[src/rtl/tt_um_akanksha_hu8785_dff_arbiter_pkg.sv]
// Shared constants for the four-way round-robin D flip-flop arbiter.
package tt_um_akanksha_hu8785_dff_arbiter_pkg;

  // FSM encoding
  localparam logic [1:0] ST_IDLE    = 2'd0;
  localparam logic [1:0] ST_HOLD    = 2'd1;
  localparam logic [1:0] ST_RELEASE = 2'd2;

  // Number of requesters and hold counter width
  localparam int NREQ  = 4;
  localparam int CNT_W = 4;

  typedef logic [CNT_W-1:0] cnt_t;

  // One-hot decode of a 2-bit requester index
  function automatic logic [NREQ-1:0] onehot4(input logic [1:0] i);
    return 4'b0001 << i;
  endfunction

endpackage

[src/rtl/tt_um_akanksha_hu8785_dff_arbiter_rr_pick4.sv]
// Combinational round-robin picker: the first active request at or after ptr, wrapping modulo 4.
module rr_pick4
  import tt_um_akanksha_hu8785_dff_arbiter_pkg::*;
(
  input  logic [3:0] req,
  input  logic [1:0] ptr,
  output logic       any,
  output logic [1:0] idx,
  output logic [3:0] onehot
);

  logic [1:0] cand;
  logic       found;

  // Scan ptr, ptr+1, ... and keep the first hit
  always_comb begin
    any   = |req;
    idx   = 2'd0;
    found = 1'b0;
    cand  = ptr;
    for (int k = 0; k < NREQ; k++) begin
      cand = ptr + k[1:0];
      if (!found && req[cand]) begin
        idx   = cand;
        found = 1'b1;
      end
    end
    onehot = any ? onehot4(idx) : 4'b0000;
  end

endmodule

[src/rtl/tt_um_akanksha_hu8785_dff_arbiter.sv]
// Tiny Tapeout top: four requesters share one registered flop, granted round-robin
// for a bounded hold window. All uo_out bits decode purely from registered state.
module tt_um_akanksha_hu8785_dff_arbiter
  import tt_um_akanksha_hu8785_dff_arbiter_pkg::*;
#(
  parameter int HOLD_CYCLES = 4
) (
  input  logic       clk,
  input  logic       rst_n,
  input  logic       ena,
  input  logic [7:0] ui_in,
  input  logic [7:0] uio_in,
  output logic [7:0] uo_out,
  output logic [7:0] uio_out,
  output logic [7:0] uio_oe
);

  logic [3:0] req;
  logic [3:0] data;
  logic       abort;

  logic [1:0] state;
  logic [1:0] ptr;
  logic [1:0] gidx;
  cnt_t       cnt;
  logic       q;

  logic       pick_any;
  logic [1:0] pick_idx;
  logic [3:0] pick_onehot;

  logic       valid;
  logic [3:0] gnt;
  logic       hold_exit;

  assign req   = ui_in[3:0];
  assign data  = ui_in[7:4];
  assign abort = uio_in[0];

  // ena is always high on silicon and the upper uio pins carry nothing
  logic unused;
  assign unused = &{1'b0, ena, uio_in[7:1], pick_onehot};

  rr_pick4 u_pick (
    .req    (req),
    .ptr    (ptr),
    .any    (pick_any),
    .idx    (pick_idx),
    .onehot (pick_onehot)
  );

  // Leave HOLD on early release, abort, or an exhausted hold window
  assign hold_exit = !req[gidx] || abort || (cnt == '0);

  // Arbitration FSM with hold counter, priority pointer and the shared flop
  always_ff @(posedge clk or negedge rst_n) begin
    if (!rst_n) begin
      state <= ST_IDLE;
      ptr   <= 2'd0;
      gidx  <= 2'd0;
      cnt   <= '0;
      q     <= 1'b0;
    end else begin
      case (state)
        ST_IDLE: begin
          if (pick_any) begin
            gidx  <= pick_idx;
            q     <= data[pick_idx];
            cnt   <= cnt_t'(HOLD_CYCLES - 1);
            state <= ST_HOLD;
          end
        end
        ST_HOLD: begin
          q <= data[gidx];
          if (hold_exit) begin
            state <= ST_RELEASE;
          end else begin
            cnt <= cnt - 1'b1;
          end
        end
        ST_RELEASE: begin
          ptr   <= gidx + 2'd1;
          state <= ST_IDLE;
        end
        default: begin
          state <= ST_IDLE;
        end
      endcase
    end
  end

  assign valid = (state == ST_HOLD);
  assign gnt   = valid ? onehot4(gidx) : 4'b0000;

  assign uo_out  = {gidx, gnt, valid, q};
  assign uio_out = 8'h00;
  assign uio_oe  = 8'h00;

endmodule
[config.mk]
export PLATFORM = asap7
export DESIGN_NAME = tt_um_akanksha_hu8785_dff_arbiter
export DESIGN_NICKNAME = d
export VERILOG_FILES = /design/src/rtl/tt_um_akanksha_hu8785_dff_arbiter_pkg.sv /design/src/rtl/tt_um_akanksha_hu8785_dff_arbiter_rr_pick4.sv /design/src/rtl/tt_um_akanksha_hu8785_dff_arbiter.sv
export SDC_FILE = /design/constraint.sdc
export NUM_CORES = 1
export LEC_CHECK = 0
export BUFFER_PORTS_ARGS = -buffer_cell BUFx4_ASAP7_75t_R
export CORE_MARGIN = 1
export CORE_UTILIZATION = 49
export CORNER = BC
export DETAILED_ROUTE_END_ITERATION = 16
export PLACE_DENSITY_LB_ADDON = 0.1
export SLEW_MARGIN = 20
export SYNTH_ARGS = -nofsm -noshare
export SYNTH_HDL_FRONTEND = slang
export SYNTH_SLANG_ARGS = --single-unit
[constraint.sdc]
# times in ps, capacitances in fF
create_clock -name clk -period 260 [get_ports clk]
set_input_delay 52 -clock clk [delete_from_list [all_inputs] [get_ports clk]]
set_output_delay 52 -clock clk [all_outputs]
set_load 5 [all_outputs]
Yosys cells after proc, flatten, opt, wreduce, memory -nomap -nowiden:

Index checks and enable logic that the tools add are counted.

* add/sub/neg operators: 5
* multiplexer cells: 30
* equal/unequal tests: 5
* reduce and logical (&&, ||, !) cells: 17
* shifts and indexed selects: 1
* magnitude comparators: 6
* bitwise operators: 0
* divide/modulo/power cells: 0
* multipliers: 0

Operator list (number)
* $lt A2 B3 Y1 const B: 6
* $bmux W1 S2: 7
* $mux W2: 6
* $mux W4: 3
* $mux W1: 11
* $pmux W4 S2: 1
* $reduce_and A2 Y1: 3
* $add A2 B1 Y2 const B: 2
* $add A2 B2 Y2 const B: 2
* $logic_not A1 Y1: 4
* $logic_not A4 Y1: 1
* $ne A2 B2 Y1 const B: 2
* $pmux W2 S2: 1
* $reduce_or A4 Y1: 1
* $shl A1 B2 Y4 const A: 1
* $sub A4 B1 Y4 const B: 1
* $logic_and A1 B1 Y1: 3
* $reduce_and A3 Y1: 1
* $eq A2 B1 Y1 const B: 1
* $eq A2 B2 Y1 const B: 1
* $logic_not A2 Y1: 1
* $logic_or A1 B1 Y1: 2
* $ne A2 B1 Y1 const B: 1
* $pmux W1 S2: 1
* $reduce_bool A2 Y1: 1

* bits in writable memories: 0
* register bits after elaboration: 11
* bits in read-only memories: 0
* memories: 0
* output and inout port bits: 24
* latch bits: 0
* bits of input ports: 19

Longest topological paths before layout:

Gate-level depths: netlist (run 1).

* word-level depth: 16
* depth in mapped cells: 7
* gate-level depth less buffers: 5

Modules after synthesis:

From an unflattened synthesis (run 1), not the netlist that was laid out.

* cells, all modules: 142
* area, all modules: 16.825 sq um

Modules (own cells, without submodules)
* tt_um_akanksha_hu8785_dff_arbiter: cells each 109, area an instance 13.122 sq um, times used 1
* rr_pick4: cells each 33, area an instance 3.703 sq um, times used 1

Worst setup path after synthesis (run 1):

No wires, ideal clock.

* kind: register -> register
* start: reg gidx[0]
* end: reg cnt[1]
* stages on the path, launching flop included: 6
* required time: 254.1 ps
* slack: 54.2 ps
* buffers on the path: 0
* library setup time: 5.9 ps
* period minus slack after synthesis: 205.8 ps
* data arrival time: 199.9 ps
* path through: DFFASRHQNx1 -> INVx5 -> OA211x2 -> OR5x2 -> OR3x1 -> OA211x2

* word-level cells in the longest chain between the ends: 7

Ends and longest elaborated chain
* from (decl): line tt_um_akanksha_hu8785_dff_arbiter.sv:24 `logic [1:0] gidx;`
* from (signal assigned): line tt_um_akanksha_hu8785_dff_arbiter.sv:67 `gidx <= pick_idx;`
* $bmux W1 S2: line tt_um_akanksha_hu8785_dff_arbiter.sv:53 `assign hold_exit = !req[gidx] || abort || (cnt == '0);`
* $mux W1 (implied by the code): line tt_um_akanksha_hu8785_dff_arbiter.sv:53
* $logic_not A1 Y1: line tt_um_akanksha_hu8785_dff_arbiter.sv:53
* $logic_or A1 B1 Y1 (2 in a row): line tt_um_akanksha_hu8785_dff_arbiter.sv:53
* $ne A2 B2 Y1 (no source line)
* $reduce_and A3 Y1 (no source line)
* to (signal assigned): line tt_um_akanksha_hu8785_dff_arbiter.sv:69 `cnt <= cnt_t'(HOLD_CYCLES - 1);`
* to (signal assigned): line tt_um_akanksha_hu8785_dff_arbiter.sv:78 `cnt <= cnt - 1'b1;`
* to (decl): line tt_um_akanksha_hu8785_dff_arbiter.sv:25 `cnt_t cnt;`

Every way passes these cells. The select of a mux whose other input is x is not followed.
A chain may end at the register's enable or synchronous reset.

Worst setup path in the final report (run 1):

* start: reg state[0]
* end: out uo_out[4]

* word-level cells in the longest chain between the ends: 2

Ends and longest elaborated chain
* from (decl): line tt_um_akanksha_hu8785_dff_arbiter.sv:22 `logic [1:0] state;`
* from (signal assigned): line tt_um_akanksha_hu8785_dff_arbiter.sv:58 `state <= ST_IDLE;`
* from (signal assigned): line tt_um_akanksha_hu8785_dff_arbiter.sv:70 `state <= ST_HOLD;`
* from (signal assigned): line tt_um_akanksha_hu8785_dff_arbiter.sv:76 `state <= ST_RELEASE;`
* $eq A2 B1 Y1: line tt_um_akanksha_hu8785_dff_arbiter.sv:92 `assign valid = (state == ST_HOLD);`
* $mux W4: line tt_um_akanksha_hu8785_dff_arbiter.sv:93 `assign gnt = valid ? onehot4(gidx) : 4'b0000;`
* to (decl): line tt_um_akanksha_hu8785_dff_arbiter.sv:13 `output logic [7:0] uo_out,`

Every way passes these cells.

==> flow_summary_export.csv, run 1 <==
group,metric,value,unit
logic_synthesis,synth-seq-cells,11,
grt,grt_overflow,0,
timing,fin_crit_sh,0.912,
grt,grt_start_max_net_pins,12,
clock_tree,cts_resized,0,
finish,nets,165,
timing,tns,0,ps
drt,vias_per_cell,5.88,
clock_tree,insertion_delay,30,ps
logic_synthesis,syn_area_per_cell,0.116,µm²
floorplanning,ioPinCount,43,
finish,drive_above_1_share,0.331,
clock_tree,cts_hold_buf,0,
drt,post_drt_wl_per_cell,1.40,µm
timing,tightest_slew,65.2,ps
finish,fillCellCount,177,
place,detailed_place_hpwl,212,µm
clock_tree,cts_setup_buffers,0,
finish,diodes,0,
pwr,power_density,29000,nW/µm²
worst_setup_path,slowest_delay,51,ps
floorplanning,die_y,7.30,µm
worst_setup_path,cp-end-kind,"output port",
drt,dr.pass1.iters,2,
timing,drv_slew,0,
clock_tree,cts-htree-levels,1,
place,gp_congestion,0.488,
pwr,ir_drop,12.8,mV
floorplanning,die_area,53.2,µm²
timing,hold_violations,0,
timing,hold_slack,19.9,ps
worst_setup_path,path_max_fanout,7,
finish,area_delta_synth_final,19.7,%
worst_setup_path,critPathTopFamily,"buffers and inverters",
drt,route.detailed.drc,0,
worst_setup_path,path_buf_inv,3,
place,place_area,16.2,µm²
timing,rsz0062_at_grt,"false",
status,outcome,"finished, final reports clean",
clock_tree,cts_tree,"done",
worst_setup_path,critPathRequiredTime,208,ps
logic_synthesis,synth_async_sr_flop_share,1.00,
drt,ant_nets,0,
worst_setup_path,cpMaxStageDelayCell,"DFFASRHQNx1",
logic_synthesis,synth_warnings,1,
worst_setup_path,worstSetupPathType,"reg2out",
grt,grt_pass1_wl,426,µm
worst_setup_path,crit_chain,"INVx1 > NAND2x1 > INVx1 > AND3x1 > BUFx4",
worst_setup_path,crit_top_cell,"INVx1",
clock_tree,numCtsBuffers,3,
drt,num_vias,1076,
timing,relSlewSlack,0.796,
grt,grt_pass1_vias,1044,
finish,mostFrequentLayoutCells,"BUFx4 (18), INVx1 (17), TIELOx1 (16)",
clock_tree,clk_pin_slew,17,ps
timing,min_period,237,ps
drt,finalWirelength,256,µm
logic_synthesis,synth_area,13.7,µm²
floorplanning,core_area,26.9,µm²
worst_setup_path,arrival,185,ps
logic_synthesis,synth-seq-area-share,0.303,
logic_synthesis,synthCells,119,
floorplanning,start_util,0.512,
timing,max_freq,4220,MHz
grt,track_usage,0.0629,
floorplanning,rows,19,
timing,clock_skew,1.43,ps
pwr,cellLeakagePower,0.00800,µW
logic_synthesis,synth_cell_types,29,
worst_setup_path,worstSetupStartpointType,"register",
finish,postLayoutCoreUtil,0.613,
logic_synthesis,ys.flop_type,"DFFASRHQNx1",
clock_tree,root_buffer,"BUFx2",
clock_tree,cts_max_path_buffers,2,
pwr,finalPower,477,µW
floorplanning,dieWidth,7.30,µm
finish,stdcell_area,16.5,µm²
finish,final_common_cell,"BUFx4",
worst_hold_path,min_path_type,"in2async",
flow_run,max_cap_viol_count,0,
drt,first_iter_violations,36,
timing,setup_viol,0,
clock_tree,clock_sinks,11,
place,portBuffers,18,
## sequential cells by signal, indices dropped and copies added (netlist names)
| register | flops |
|---|---|
| q | 1 |
| cnt | 4 |
| ptr | 2 |
| gidx | 2 |
| state | 2 |
## worst paths after layout
| path | startpoint | to | slack, ps | depth (start not counted) |
|---|---|---|---|---|
| max | state[0]$_DFFE_PN0P_ | uo_out[4] | 23 | 5 |
| min | rst_n | cnt[1]$_DFFE_PN0P_ | 20 | 1 |
| max reg2reg | gidx[0]$_DFFE_PN0P_ | cnt[1]$_DFFE_PN0P_ | 42 | 4 |
| min reg2reg | cnt[3]$_DFFE_PN0P_ | cnt[3]$_DFFE_PN0P_ | 47 | 2 |
| max in group asynchronous | rst_n | q$_DFFE_PN0P_ | 228 | 1 |
| min in group clk | cnt[3]$_DFFE_PN0P_ | cnt[3]$_DFFE_PN0P_ | 47 | 2 |
## worst register-to-register path: cells and delay by family, from the launching register on
kind,cells,stage delay [ps]
AND/OR/NAND/NOR,2,74
AO/OA/AOI/OAI,2,72
flip-flops,1,69
## power by group
group,switching [µW],leakage (µW),internal (µW)
sequential,42.7,0.00127,97.2
combinational,151,0.00655,142
clock,23.1,0.000174,20.4
## cell usage after synthesis, types with 2 or more instances
cell type    count  share of area
INVx1           17          0.054
BUFx3            2          0.013
NAND2x1         11          0.070
NOR2x1           2          0.013
OAI21x1          2          0.017
AOI221x1         2          0.030
AND3x1           6          0.038
BUFx2           19           0.10
DFFASRHQNx1     11           0.30
OA21x2           4          0.030
AO21x1           6          0.038
OA211x2         11          0.093
OR3x1            4          0.025
OR2x2            5          0.032
OR5x1            3          0.025
## routing by layer
metal	global-route usage	vias up	wire length [µm]
M7	0	-	0
M6	0	0	0
M5	0.0282	0	18
M4	0.0284	22	31
M3	0.127	79	117
M2	0.126	563	88
M1	-	412	-
## cell families after synthesis
kind of cell | share of synthesized area
compound gates | 0.236
flops | 0.303
buf+inv | 0.186
other cells | 0.00636
xor+xnor | 0.0117
simple gates | 0.257
## cell type report
type / count / area, µm² / share of cell area
inverter: 18 / 0.846 / 0.0514
clock buffer: 4 / 0.292 / 0.0177
timing repair buffer: 19 / 1.92 / 0.117
tap: 38 / 1.11 / 0.0673
tie: 27 / 1.18 / 0.0717
multi-input combinational: 66 / 6.94 / 0.422
sequential: 11 / 4.17 / 0.253
## per-stage QoR
| stage | instances | setup slack, ps |
|---|---|---|
| after global placement | 179 | 46.1 |
| final | 183 | 22.8 |
| after CTS | 183 | 21.8 |
| after detailed placement | 179 | 45.3 |
| after global routing | 183 | 14.3 |
| after floorplan | 144 | 54.2 |
(Power assumes the default switching activity.)
==> run 2: changes to the inputs <==
CORE_UTILIZATION = 52   (was 49)
SYNTH_HIERARCHICAL = 1   (was not set)
SYNTH_MINIMUM_KEEP_SIZE = 0   (was not set)
==> flow_summary_export.csv, run 2 <==
group,metric,value,unit
worst_setup_path,reg2reg_from,"ptr[1]$_DFFE_PN0P_",
drt,wl_m3,119,µm
clock_tree,cts_tree,"done",
worst_hold_path,min_path_type,"in2async",
clock_tree,cts_hold_buf,0,
drt,dr_wl_m4,33,µm
worst_setup_path,crit_chain,"INVx1 > AND3x1 > BUFx4",
worst_setup_path,critPathRequiredTime,208,ps
logic_synthesis,synthCells,128,
drt,first_iter_violations,29,
worst_setup_path,worstSetupPathType,"reg2out",
worst_setup_path,regToRegSetupSlack,55,ps
flow_run,max_cap_viol_count,0,
worst_setup_path,slowest_delay,73,ps
finish,area_delta_synth_final,11.9,%
grt,grt.busiest_layer,"M2",
drt,num_vias,1030,
floorplanning,rows,19,
finish,diodes,0,
drt,finalWirelength,257,µm
drt,routedLengthm2,95,µm
clock_tree,clk_pin_slew,15,ps
timing,hold_slack,21.0,ps
timing,rsz0062_at_grt,"false",
timing,max_freq,4530,MHz
clock_tree,numCtsBuffers,3,
status,outcome,"finished, final reports clean",
timing,hold_violations,0,
timing,clock_skew,1.90,ps
timing,setup_slack,39.1,ps
finish,largest_reg_flops,4,
clock_tree,root_buffer,"BUFx2",
grt,grt_use_m4,0.0409,
worst_setup_path,critPathTopFamily,"flip-flops",
logic_synthesis,syn_area_per_cell,0.119,µm²
drt,dr.pass1.iters,2,
pwr,ir_drop,12.4,mV
finish,nets,170,
grt,m3_usage,0.117,
worst_setup_path,path_buf_inv,2,
timing,tns,0,ps
drt,vias_per_cell,5.48,
floorplanning,die_y,7.42,µm
clock_tree,cts_setup_buffers,0,
place,gp_congestion,0.497,
finish,mostFrequentLayoutCells,"INVx1 (18), BUFx4 (18), TIELOx1 (16)",
timing,drv_slew,0,
finish,fillCellCount,157,
grt,grt_pass1_vias,1030,
place,place_ws,53.5,ps
clock_tree,cts_resized,0,
floorplanning,core_area,27.4,µm²
clock_tree,cts_max_path_buffers,2,
timing,tightest_slew,78.2,ps
grt,grt_overflow,0,
floorplanning,dieWidth,7.42,µm
floorplanning,die_area,55.0,µm²
grt,grt_pass1_wl,448,µm
timing,min_period,221,ps
clock_tree,clock_sinks,11,
timing,setup_viol,0,
drt,route.detailed.drc,0,
logic_synthesis,synth_warnings,33,
floorplanning,start_util,0.556,
worst_setup_path,worstSetupStartpointType,"register",
pwr,power_density,29100,nW/µm²
timing,fin_crit_sh,0.850,
drt,post_drt_wl_per_cell,1.37,µm
worst_setup_path,rr_worst_depth,8,
grt,track_usage,0.0605,
pwr,cellLeakagePower,0.00883,µW
finish,drive_above_1_share,0.353,
worst_setup_path,cpMaxStageDelayCell,"DFFASRHQNx1",
worst_setup_path,path_max_fanout,13,
logic_synthesis,synth_area,15.3,µm²
place,portBuffers,18,
worst_setup_path,cp-end-kind,"output port",
clock_tree,insertion_delay,29,ps
drt,ant_nets,0,
worst_setup_path,r2r_end,"q$_DFFE_PN0P_",
timing,relSlewSlack,0.756,
worst_setup_path,arrival,169,ps
worst_setup_path,path_depth,3,
clock_tree,cts-htree-levels,1,
grt,grt_start_max_net_pins,14,
floorplanning,ioPinCount,43,
finish,largest_register,"cnt",
grt,use_m2,0.127,
place,detailed_place_hpwl,213,µm
## run 2: worst max path at each step
stage | start | to | slack (ps)
after global routing | gidx[1]$_DFFE_PN0P_ | uo_out[4] | 33
after floorplan | ptr[1]$_DFFE_PN0P_ | q$_DFFE_PN0P_ | 71
after CTS | gidx[1]$_DFFE_PN0P_ | uo_out[4] | 39
after detailed placement | ui_in[0] | q$_DFFE_PN0P_ | 53
after global placement | ui_in[0] | q$_DFFE_PN0P_ | 55
final | gidx[1]$_DFFE_PN0P_ | uo_out[4] | 39
## run 2: final cells by class
class / instances / area (µm²) / area share
Clock buffer: 4 / 0.292 / 0.0171
Timing Repair Buffer: 19 / 1.92 / 0.113
Sequential cell: 11 / 4.17 / 0.244
Tie cell: 27 / 1.18 / 0.0692
Multi-Input combinational cell: 68 / 7.30 / 0.428
Tap cell: 38 / 1.11 / 0.0649
Inverter: 21 / 1.09 / 0.0640
## run 2: layer usage
| layer | part of all wire | vias to the layer above |
|---|---|---|
| M1 | - | 415 |
| M2 | 0.37 | 536 |
| M3 | 0.46 | 65 |
| M4 | 0.13 | 14 |
| M5 | 0.035 | 0 |
| M6 | 0 | 0 |
| M7 | 0 | - |
## run 2: report_power, final
part / total [µW] / leakage [µW] / switching [µW] / internal [µW]
combinational: 322 / 0.00738 / 170 / 152
sequential: 133 / 0.00128 / 38.8 / 94.0
clock: 41.4 / 0.000174 / 21.0 / 20.4
## run 2: metrics by stage
step                      area (µm²)  cells  utilization  power (µW)
after floorplan                 16.3    153            -         445
after global placement          16.8    184        0.612         454
after detailed placement        16.8    184        0.612         457
after CTS                       17.1    188        0.623         498
after global routing            17.1    188        0.623         514
final                           17.1    188        0.623         496
